### src/rtl/extension_cero_pkg.sv
// Shared constants for the immediate-extension unit: mode encodings and default widths.
package ext_pkg;
  localparam logic [1:0] EXT_ZERO   = 2'b00;
  localparam logic [1:0] EXT_SIGN   = 2'b01;
  localparam logic [1:0] EXT_UPPER  = 2'b10;
  localparam logic [1:0] EXT_BRANCH = 2'b11;

  localparam int IMM_W_DEF = 16;
  localparam int OUT_W_DEF = 32;
endpackage

### src/rtl/extension_cero_if.sv
// Decode-side bus for the extension unit: raw immediate and mode in, extended operands out.
interface extension_cero_if
  import ext_pkg::*;
#(
  parameter int IMM_W = IMM_W_DEF,
  parameter int OUT_W = OUT_W_DEF
) ();
  logic [IMM_W-1:0] immediate;
  logic [1:0]       mode;
  logic             load;
  logic [OUT_W-1:0] output_imm;
  logic [OUT_W-1:0] ext_out;
  logic             ext_valid;

  modport master (
    output immediate, mode, load,
    input  output_imm, ext_out, ext_valid
  );

  modport slave (
    input  immediate, mode, load,
    output output_imm, ext_out, ext_valid
  );
endinterface

### src/rtl/extension_cero_ext_mux.sv
// Combinational extension legs (zero/sign/upper/branch) with mode select.
module ext_mux
  import ext_pkg::*;
#(
  parameter int IMM_W = IMM_W_DEF,
  parameter int OUT_W = OUT_W_DEF
) (
  input  logic [IMM_W-1:0] imm,
  input  logic [1:0]       mode,
  output logic [OUT_W-1:0] zero_ext,
  output logic [OUT_W-1:0] sel_ext
);
  localparam int PAD_W = OUT_W - IMM_W;

  logic [OUT_W-1:0] sign_ext, upper_ext, branch_ext;

  assign zero_ext   = {{PAD_W{1'b0}}, imm};
  assign sign_ext   = {{PAD_W{imm[IMM_W-1]}}, imm};
  assign upper_ext  = {imm, {PAD_W{1'b0}}};
  // word-aligned branch offset; top two sign bits fall off the end
  assign branch_ext = {sign_ext[OUT_W-3:0], 2'b00};

  always_comb begin
    sel_ext = zero_ext;
    unique case (mode)
      EXT_ZERO:   sel_ext = zero_ext;
      EXT_SIGN:   sel_ext = sign_ext;
      EXT_UPPER:  sel_ext = upper_ext;
      EXT_BRANCH: sel_ext = branch_ext;
      default:    sel_ext = zero_ext;
    endcase
  end
endmodule

### src/rtl/extension_cero.sv
// Decode-stage immediate extender: combinational zero-extend plus a registered mode-selected result.
module extension_cero
  import ext_pkg::*;
#(
  parameter int IMM_W = IMM_W_DEF,
  parameter int OUT_W = OUT_W_DEF
) (
  input  logic             clk,
  input  logic             rst,
  extension_cero_if.slave  bus
);
  logic [OUT_W-1:0] zero_ext, sel_ext, ext_q;
  logic             vld_q;

  ext_mux #(.IMM_W(IMM_W), .OUT_W(OUT_W)) u_mux (
    .imm      (bus.immediate),
    .mode     (bus.mode),
    .zero_ext (zero_ext),
    .sel_ext  (sel_ext)
  );

  // reset clears asynchronously and masks load for as long as it is held
  always_ff @(posedge clk or posedge rst) begin
    if (rst) begin
      ext_q <= '0;
      vld_q <= 1'b0;
    end else if (bus.load) begin
      ext_q <= sel_ext;
      vld_q <= 1'b1;
    end
  end

  assign bus.output_imm = zero_ext;
  assign bus.ext_out    = ext_q;
  assign bus.ext_valid  = vld_q;
endmodule

### src/flat_wrapper.sv
// flat-port wrapper written by rule: the top's interface ports become plain ports
module extension_cero_flat import ext_pkg::*;
#(
  parameter int IMM_W = IMM_W_DEF,
  parameter int OUT_W = OUT_W_DEF
)
  (clk, rst, bus_immediate, bus_mode, bus_load, bus_output_imm, bus_ext_out, bus_ext_valid);
  extension_cero_if #(.IMM_W(IMM_W), .OUT_W(OUT_W)) bus_i ();
  input  logic clk;
  input  logic rst;
  input wire logic [$bits(bus_i.immediate)-1:0] bus_immediate;
  input wire logic [$bits(bus_i.mode)-1:0] bus_mode;
  input wire logic [$bits(bus_i.load)-1:0] bus_load;
  output wire logic [$bits(bus_i.output_imm)-1:0] bus_output_imm;
  output wire logic [$bits(bus_i.ext_out)-1:0] bus_ext_out;
  output wire logic [$bits(bus_i.ext_valid)-1:0] bus_ext_valid;
  assign bus_i.immediate = bus_immediate;
  assign bus_i.mode = bus_mode;
  assign bus_i.load = bus_load;
  assign bus_output_imm = bus_i.output_imm;
  assign bus_ext_out = bus_i.ext_out;
  assign bus_ext_valid = bus_i.ext_valid;
  extension_cero #(.IMM_W(IMM_W), .OUT_W(OUT_W)) u_core (.clk(clk), .rst(rst), .bus(bus_i));
endmodule
### config.mk
export PLATFORM = ihp-sg13g2
export DESIGN_NAME = extension_cero_flat
export DESIGN_NICKNAME = d
export VERILOG_FILES = /design/src/rtl/extension_cero_pkg.sv /design/src/rtl/extension_cero_if.sv /design/src/rtl/extension_cero_ext_mux.sv /design/src/rtl/extension_cero.sv /design/src/flat_wrapper.sv
export SDC_FILE = /design/constraint.sdc
export NUM_CORES = 1
export LEC_CHECK = 0
export BUFFER_PORTS_ARGS = -buffer_cell sg13g2_buf_2
export CAP_MARGIN = 30
export CORE_MARGIN = 20
export CORE_UTILIZATION = 51
export CTS_CLUSTER_SIZE = 5
export DETAILED_ROUTE_END_ITERATION = 6
export GPL_TIMING_DRIVEN = 0
export PLACE_DENSITY_LB_ADDON = 0.2
export SLEW_MARGIN = 20
export SYNTH_ARGS = -nofsm -noshare
export SYNTH_HDL_FRONTEND = slang
export SYNTH_SLANG_ARGS = --single-unit
### constraint.sdc
create_clock -name clk -period 2.6 [get_ports clk]
set_clock_uncertainty 0.1 [all_clocks]
set_input_delay 0 -clock clk [delete_from_list [all_inputs] [get_ports clk]]
set_output_delay 0 -clock clk [all_outputs]
set_load 0.1 [all_outputs]
Word-level counts from Yosys, hierarchy flattened --
Index checks and enable logic that the tools add are counted.
Operators by class: reduce and logical (&&, ||, !) cells 1, equality and inequality tests 3, muxes and demuxes 1
Operators with widths (count):
- $pmux 32 s4 | 1
- $eq 2x2->1 const B | 2
- $eq 2x1->1 const B | 1
- $logic_not 2->1 | 1
Storage, ports and cells: output and inout bits 65, flip-flop bits (word level) 33, bits of input ports 21, word-level logic and storage cells 7

Depth between registers and ports, before layout --
Gate-level depths: netlist (run 1).
depth after elaboration 2, depth in mapped cells 5

By module --
Synthesis (run 1) repeated with hierarchy kept, for this count alone.
Unflattened totals: cell total of the unflattened synthesis 162, area, all modules 3316.7 µm²
By module, submodules not included:
- extension_cero | area an instance 2398.6 µm², cells each 71, times used 1
- ext_mux | area an instance 918.1 µm², cells each 91, times used 1

Least setup slack after synthesis (run 1) --
No wires, ideal clock.
path type register to register, from reg, netlist name u_core.bus.ext_out[0], to reg u_core.ext_q[0] (netlist: u_core.bus.ext_out[0]), stages on the path, launching flop included 3, period minus slack after synthesis 846 ps, arrival 628 ps, required time 2381 ps, library setup time 119 ps, path slack 1754 ps, cells stage by stage dfrbpq_1 -> a22oi_1 -> inv_1
RTL lines:
- to (signal assigned) | RTL line extension_cero.sv:28 | ext_q <= sel_ext;
- to (decl) | RTL line extension_cero.sv:12 | logic [OUT_W-1:0] zero_ext, sel_ext, ext_q;

Final worst setup path (run 1) --
from in bus_mode[1], to reg u_core.ext_q[29] (netlist: u_core.bus.ext_out[29])
On the way: cells in the longest elaborated chain, start to end 2, elaborated cells between the ends (all ways) 5
Ends and longest elaborated chain:
- from (decl) | RTL line flat_wrapper.sv:12 | input wire logic [$bits(bus_i.mode)-1:0] bus_mode;
- $eq 2x2->1 (tied with other cells) | RTL line extension_cero_ext_mux.sv:25 | unique case (mode)
- $pmux 32 s4 * | RTL line extension_cero_ext_mux.sv:25
Every way passes the cells marked *; elsewhere a longest branch is shown, timed or not. A chain may end at the register's enable or synchronous reset.

==> results.cfg, run 1 <==
[critical_path]
crit_start = bus_mode[1]
cp-end-kind = flip-flop
timing.rr.end = u_core.bus.ext_out[29]
cp_max_fo = 6
cp-start-kind = primary input
r2r_start = u_core.bus.ext_out[29]
r2r_setup_slack_ps = 1680
cp_data_required_time_ps = 2610
critPathArrivalTime_ps = 1570
r2r_cells = 3
critPathKind = in -> reg
critPathCapture = u_core.bus.ext_out[29]

[drt]
wirelength_um = 8330
dr_wl_metal4_um = 379
viasPerCell = 5.17
metal3_length_um = 3830
routedLengthmetal2_um = 4120
via_count = 1670
antenna_left = 0
dr.pass1.iters = 4
drcViolationCount = 0
detail_route.wl_per_cell_um = 25.8
drtIter0Drc = 144

[floorplan]
chipHeight_um = 116
io-pin-count = 86
start_util_pct = 54.3
fp.coreArea_mm2 = 0.00545
dieArea_mm2 = 0.0135
die_w_um = 116
rows = 19
nWellTaps = 0

[timing]
finalHoldViolations = 0
drv_fanout = 0
slew_viol_final = 0
max_freq_mhz = 641
finalSetupViolations = 0
fin_tns_setup_ps = 0
period_needed_ps = 1560
post-route-period-util_pct = 60.0
grt_setup_unrepaired = false
slew_headroom_pct = 90.6
worst_pin_slew_ps = 237

[global_routing]
grt_max_degree = 9
grt_overflow = 0
grt_usage_pct = 8.91
grt_pass1_vias = 1773
grt_antenna_before_repair = 0
grt_pass1_wl_um = 12900

[cts]
clk_pin_slew_ps = 40
clockBufferDepth = 2
cts_tree = done
cts_made_buffers = 9
cts_root_buf = buf_4
clock_sinks = 33
ctsResizeCount = 0
cts-htree-levels = 3
clock_latency_ps = 220

[power_and_ir_drop]
p_comb_share_pct = 30.8
power_density_mw_per_mm2 = 329
clockPowerShare_pct = 18.0
ir_worst_vdd_mv = 2.64
total_leakage_power_uw = 0.105
p_int_uw = 972
seqPwrFrac_pct = 51.1
switching_share_pct = 33.2
p_switching_uw = 482

[placed_design]
place_hpwl_um = 5850
place_congestion = 0.605
dp_cells = 278
placed_area_mm2 = 0.00378
port_buffers = 68

[finish]
drive_gt1_share_pct = 27.2
design_area_mm2 = 0.00443
synthToLayoutAreaGrowth_pct = 49.7
final_cells = 323
diodes = 0
final_util_pct = 81.2
fillers = 218
nNetsFinal = 339

[logic_synthesis]
netlist_instances = 181
synth_warnings = 1
ys_seq_area_share_pct = 54.7
synth_area_leaders = dfrbpq_1, a22oi_1, buf_1, a21oi_1, nand2_1
avgSynthCellArea_um2 = 16.3
yosysTopAreaCell = dfrbpq_1
netlist_area_mm2 = 0.00296
synth_seq_cells = 33
synth_top_area_share_pct = 54.7
synth.distinct_cells = 20

[run]
maxCapViolations = 0

[min_path]
hold_path_class = in -> async

[status]
status = finished, final reports clean
-- how the worst min path moves through the flow --
stage,start,to,cells past startpoint
6_report,rst,u_core.bus.ext_valid,3
5_1_grt,rst,u_core.bus.ext_out[7],3
4_1_cts,rst,u_core.bus.ext_valid,3
3_5_place_dp,bus_immediate[6],u_core.bus.ext_out[22],3
3_3_place_gp,bus_immediate[8],u_core.bus.ext_out[24],3
2_1_floorplan,bus_immediate[2],u_core.bus.ext_out[18],2
-- area by class of cell --
| cell class | instances | area (um^2) | area share (%) |
|---|---|---|---|
| clock buffer | 9 | 131 | 2.95 |
| inverter | 19 | 105 | 2.38 |
| buffer | 43 | 437 | 9.88 |
| timing repair buffer | 111 | 1190 | 26.9 |
| tie | 16 | 116 | 2.62 |
| multi-input combinational | 85 | 789 | 17.8 |
| sequential | 33 | 1620 | 36.5 |
| clock inverter | 7 | 38.1 | 0.861 |
-- sequential cells by signal, indices dropped and copies added (netlist names) --
name                  count
u_core.bus.ext_out       32
u_core.bus.ext_valid      1
-- cell families (layout without fill, tap and decap cells) --
logic type	after synthesis	count (layout)	share of synthesized area [%]
mux	1	1	0.614
simple gates	37	37	9.64
flops	33	33	54.7
other cells	1	16	0.246
buf+inv	62	189	18.4
compound gates	47	47	16.4
-- cells in the mapped netlist --
| cell | n |
|---|---|
| nand3_1 | 3 |
| a21oi_1 | 14 |
| a21oi_2 | 1 |
| a22oi_1 | 30 |
| nor2b_2 | 1 |
| buf_8 | 4 |
| inv_1 | 18 |
| and2_1 | 1 |
| tielo | 1 |
| buf_1 | 35 |
| buf_4 | 3 |
| buf_16 | 1 |
| mux2_1 | 1 |
| nand2_1 | 16 |
| o21ai_1 | 2 |
| nor2_1 | 14 |
| dfrbpq_1 | 33 |
| nor2b_1 | 1 |
| inv_2 | 1 |
| or2_1 | 1 |
-- timing repair --
action	in CTS	in global routing
hold endpoints to repair	32	0
hold buffers	29	0
setup buffers	0	0
-- cells in the final DEF (no fill, tap or decap) --
cell / n
buf_1: 49
nand3_1: 3
nor2b_1: 1
nor2b_2: 1
inv_1: 25
dlygate4sd3_1: 29
buf_8: 4
nor2_1: 14
inv_2: 1
buf_16: 1
o21ai_1: 2
a21oi_2: 1
a22oi_1: 30
tielo: 16
nand2_1: 16
or2_1: 1
buf_4: 12
buf_2: 68
a21oi_1: 14
mux2_1: 1
and2_1: 1
dfrbpq_1: 33
-- per-stage QoR --
stage	setup slack [ps]	total power (uW)	hold slack, ps
after global placement	1440	1150	92.4
final	1040	1450	45.8
after global routing	983	1500	61.6
after CTS	1080	1450	54.0
after detailed placement	1590	1160	99.8
after floorplan	1720	1070	-0.754
-- worst max-delay path, cell delays in order --
cell and delay, ps:
dlygate4sd3_1 350, buf_2 110, nor2b_2 180, nand2_1 80, dlygate4sd3_1 390, a22oi_1 70
dlygate4sd3_1 380
-- power groups by stage --
stage | combinational (uW) | clock [uW] | sequential, uW
global route | 468 | 289 | 747
finish | 448 | 262 | 744
floorplan | 156 | 0 | 918
global placement | 406 | 0 | 749
detailed placement | 413 | 0 | 749
CTS | 445 | 265 | 743
-- routing by layer --
layer	up-vias	part of all wire [%]	global-route usage [%]
Metal5	-	0	0
Metal4	0	4.5	0
Metal3	45	46	14.2
Metal2	760	50	22.4
Metal1	865	-	-
Power figures use the tool's default switching activity.
==> run 2: changes to the inputs <==
Settings changed: CORE_UTILIZATION 51 to 47.
Clock period 2.6 ns to 1.62 ns, I/O delays scaled along.
==> run 2 against run 1 <==
Net effect:
- die area grew 5.5%
- register-to-register slack lost 1000 ps
- setup slack lost 990 ps
- via count grew 5.5%
- first-iteration DRC count shrank 11%
- largest cell class unchanged
- sequential power grew 60%
- hold slack lost 5.9 ps
- global-route usage shrank 0.52 points
- core utilization shrank 6.8 points
- critical path type unchanged
- non-clock buffer count grew 1
- clock-buffer cell count is the same
==> results.cfg, run 2 (synthesized netlist as in run 1, its figures left out) <==
[drt]
routedLengthmetal2_um = 4240
dr.pass1.iters = 4
detail_route.wl_per_cell_um = 25.9
metal3_length_um = 3480
viasPerCell = 5.44
via_count = 1762
highest_layer = Metal5
drcViolationCount = 0
antenna_left = 0
dr_wl_metal4_um = 676
drtIter0Drc = 128
wirelength_um = 8400

[critical_path]
crit_start = bus_mode[1]
critPathKind = in -> reg
critPathCapture = u_core.bus.ext_out[28]
timing.rr.end = u_core.bus.ext_out[28]
r2r_cells = 3
r2r_setup_slack_ps = 630
cp_max_fo = 6
r2r_start = u_core.bus.ext_out[28]
cp-end-kind = flip-flop
cp-start-kind = primary input
cp_data_required_time_ps = 1620
critPathArrivalTime_ps = 1570

[cts]
cts-htree-levels = 3
clock_sinks = 33
clk_pin_slew_ps = 40
cts_root_buf = buf_4
cts_tree = done
clockBufferDepth = 2
cts_made_buffers = 9
clock_latency_ps = 220

[finish]
final_cell_mix = buf_2, buf_1, dfrbpq_1
layout_commonest_cell = buf_2
drive_gt1_share_pct = 27.2
diodes = 0
final_cells = 324
largest_reg_flops = 32
synthToLayoutAreaGrowth_pct = 50.0
nNetsFinal = 340

[global_routing]
grt_antenna_before_repair = 0
grt_max_degree = 9
grt_overflow = 0
grt_usage_pct = 8.40
grt_pass1_wl_um = 12600
grt_pass1_vias = 1778

[floorplan]
dieArea_mm2 = 0.0142
die_w_um = 119
chipHeight_um = 119
start_util_pct = 49.7
fp.coreArea_mm2 = 0.00595
io-pin-count = 86
nWellTaps = 0
rows = 20

[timing]
slew_viol_final = 0
finalHoldViolations = 0
worst_pin_slew_ps = 238
grt_setup_unrepaired = false
finalSetupViolations = 0
slew_headroom_pct = 90.5
max_freq_mhz = 636
post-route-period-util_pct = 97.0
period_needed_ps = 1570
fin_tns_setup_ps = 0
drv_fanout = 0

[placed_design]
port_buffers = 68
place_hpwl_um = 5960
place_congestion = 0.540
dp_cells = 278

[status]
status = finished, final reports clean

[run]
maxCapViolations = 0

[min_path]
hold_path_class = in -> async

[power_and_ir_drop]
ir_worst_vdd_mv = 5.73
power_density_mw_per_mm2 = 526
total_leakage_power_uw = 0.133
[run 2: cell types whose count changed in the layout (fill, tap and decap cells not counted), sizes merged]
cell  previous run  this run
buf            134       135
[run 2: cell type report]
| class | instances | area [um^2] |
|---|---|---|
| Timing Repair Buffer | 112 | 1200 |
| Clock inverter | 7 | 38.1 |
| Inverter | 19 | 105 |
| Sequential cell | 33 | 1620 |
| Clock buffer | 9 | 131 |
| Fill cell | 265 | 1520 |
| Buffer | 43 | 437 |
| Multi-Input combinational cell | 85 | 789 |
| Tie cell | 16 | 116 |
[run 2: what timing repair did]
item,CTS,global route
hold buffers,29,0
setup endpoints to repair,0,2
gates resized for setup,0,0
endpoints found under the hold margin,32,0
setup buffers,0,1
[run 2: where the power goes]
group	total [uW]	internal [uW]	switching, uW
combinational	721	174	546
sequential	1190	1170	24.1
clock	420	216	204
[run 2: through the flow]
stage	instance area [um^2]	worst slack, ps	total power, uW	hold WS [ps]	utilization, %
4_1_cts	4430	105	2330	45.1	74.4
5_1_grt	4430	28.6	2400	52.6	74.5
3_5_place_dp	3780	587	1860	92.7	63.6
6_report	4430	48.7	2330	39.9	74.5
3_3_place_gp	3680	467	1850	92.8	61.9
2_1_floorplan	3060	740	1720	-0.754	-
[run 2: worst min path at each step]
| stage | start | end | slack (ps) | cells after the start |
|---|---|---|---|---|
| CTS | rst | u_core.bus.ext_out[8] | 50 | 3 |
| global placement | bus_immediate[7] | u_core.bus.ext_out[23] | 90 | 3 |
| finish | rst | u_core.bus.ext_out[6] | 40 | 3 |
| global route | rst | u_core.bus.ext_out[8] | 50 | 3 |
| floorplan | bus_immediate[2] | u_core.bus.ext_out[18] | -0.8 | 2 |
| detailed placement | bus_immediate[6] | u_core.bus.ext_out[22] | 90 | 3 |
[run 2: critical path, cell delays in order]
cell           delay [ps]
dlygate4sd3_1         350
buf_2                 110
nor2b_2               150
nand2_1                70
dlygate4sd3_1         380
a22oi_1                90
dlygate4sd3_1         420
[run 2: per-layer routing]
layer | vias to the layer above | global-route usage [%]
Metal1 | 864 | -
Metal2 | 800 | 22.0
Metal3 | 96 | 11.9
Metal4 | 2 | 1.19
Metal5 | - | 0
==> run 3: changes to the inputs <==
Settings changed: REMOVE_ABC_BUFFERS set to 1.
==> run 3 against run 2 <==
Net effect:
- highest routed layer is now Metal4
- critical path type unchanged
- clock-buffer cell count unchanged
- core utilization decreased by 8.7 points
- global-route usage decreased by 0.94 points
==> results.cfg, run 3 (synthesized netlist as in run 1, its figures left out) <==
[global_routing]
grt_max_degree = 9
grt_overflow = 0
grt_usage_pct = 7.45
grt_pass1_vias = 1520
grt_pass1_wl_um = 11000
grt_antenna_before_repair = 0

[power_and_ir_drop]
power_density_mw_per_mm2 = 577
total_leakage_power_uw = 0.151
p_switching_uw = 744
p_comb_share_pct = 29.4
clockPowerShare_pct = 17.9
ir_worst_vdd_mv = 5.10
switching_share_pct = 32.9
p_int_uw = 1520
seqPwrFrac_pct = 52.7

[critical_path]
cp_data_required_time_ps = 1620
cp-start-kind = primary input
critPathKind = in -> reg
crit_slowest_cell = dlygate4sd3_1
r2r_setup_slack_ps = 710
critPathMaxStageDelay_ps = 390
crit_chain = buf_2, buf_1, buf_1, buf_1, inv_2, buf_1, buf_1, nand2_1, nand3_1, dlygate4sd3_1
critPathMostFrequentCell = buf_1
cpLargestDelayFamily = buffers and inverters
cp_num_buf_inv = 8
critPathArrivalTime_ps = 1360
cp-end-kind = flip-flop
cp_max_fo = 8

[cts]
cts-htree-levels = 3
cts_made_buffers = 9
clock_latency_ps = 220
cts_root_buf = buf_4
clk_pin_slew_ps = 40
clock_sinks = 33
postCtsSetupBuffers = 0
cts_tree = done
clockBufferDepth = 2

[timing]
fin_tns_setup_ps = 0
slew_viol_final = 0
slew_headroom_pct = 91.1
grt_setup_unrepaired = false
worst_pin_slew_ps = 222
drv_fanout = 0
finalHoldViolations = 0
max_freq_mhz = 735
post-route-period-util_pct = 83.9
period_needed_ps = 1360
finalSetupViolations = 0

[placed_design]
place_hpwl_um = 5660
port_buffers = 69
placed_area_mm2 = 0.00341
place_congestion = 0.564

[floorplan]
die_w_um = 119
start_util_pct = 49.7
chipHeight_um = 119
rows = 20
nWellTaps = 0
io-pin-count = 86
dieArea_mm2 = 0.0142
fp.coreArea_mm2 = 0.00595

[finish]
synthToLayoutAreaGrowth_pct = 32.5
design_area_mm2 = 0.00392
largest_reg_flops = 32
drive_gt1_share_pct = 28.9
nNetsFinal = 296
layout_commonest_cell = buf_2
diodes = 0
final_cell_mix = buf_2, dfrbpq_1, a22oi_1

[drt]
dr_wl_metal4_um = 268
drtIter0Drc = 137
via_count = 1531
antenna_left = 0
routedLengthmetal2_um = 4250
viasPerCell = 5.47
detail_route.wl_per_cell_um = 26.4
dr.pass1.iters = 4
wirelength_um = 7400
drcViolationCount = 0
highest_layer = Metal4
metal3_length_um = 2880

[min_path]
hold_path_class = in -> async

[run]
maxCapViolations = 0

[status]
status = finished, final reports clean
==> run 3: cell count changes in the layout (fill, tap and decap cells not counted) <==
cell | before | now
buf_4 | 12 | 9
buf_1 | 50 | 21
buf_8 | 4 | 0
dlygate4sd3_1 | 29 | 21
buf_2 | 68 | 69
buf_16 | 1 | 0
==> run 3: metal layers <==
layer	global-route usage, %	vias to the layer above
Metal1	-	773
Metal2	20.9	713
Metal3	10.1	45
Metal4	0.238	0
Metal5	0	-
==> run 3: stage by stage <==
step	util [%]	total power, uW	hold slack, ps	worst slack, ps	instances
after global routing	65.8	2340	38.3	151	280
after detailed placement	57.2	1830	96.6	165	243
after global placement	54.7	1820	91.8	461	222
after floorplan	-	1610	-100	740	153
final	65.8	2260	38.2	260	280
after CTS	65.8	2280	31.8	299	280
==> run 3: worst register-to-register path, stage by stage, from the launching register on <==
cell and delay (ps):
dfrbpq_1 180, nand2_1 40, nand3_1 80, dlygate4sd3_1 390
==> run 3: worst paths after layout <==
kind / from / end / cells after the start
min in group clk: bus_mode[0] / u_core.bus.ext_out[24] / 5
max reg2reg: u_core.bus.ext_out[16] / u_core.bus.ext_out[16] / 3
min: rst / u_core.bus.ext_out[3] / 3
max: bus_load / u_core.bus.ext_out[16] / 10
min reg2reg: u_core.bus.ext_out[31] / u_core.bus.ext_out[31] / 2
max in group asynchronous: rst / u_core.bus.ext_out[30] / 4
==> run 3: power by group through the flow <==
| stage | clock network [uW] | logic (uW) | registers, uW |
|---|---|---|---|
| final | 406 | 664 | 1190 |
| after global routing | 452 | 693 | 1200 |
| after CTS | 420 | 665 | 1190 |
| after detailed placement | 0 | 631 | 1200 |
| after global placement | 0 | 615 | 1200 |
| after floorplan | 0 | 140 | 1470 |
==> run 3: layout make-up <==
cell class | count | area (um^2)
clock buffer | 9 | 131
multi-input combinational | 85 | 789
tie | 16 | 116
sequential | 33 | 1620
timing repair buffer | 111 | 1120
clock inverter | 7 | 38.1
inverter | 19 | 105
fill | 316 | 2030
==> run 3: timing repair <==
item	CTS	global route
hold buffers	21	0
hold endpoints to repair	32	0
resized for setup	0	0
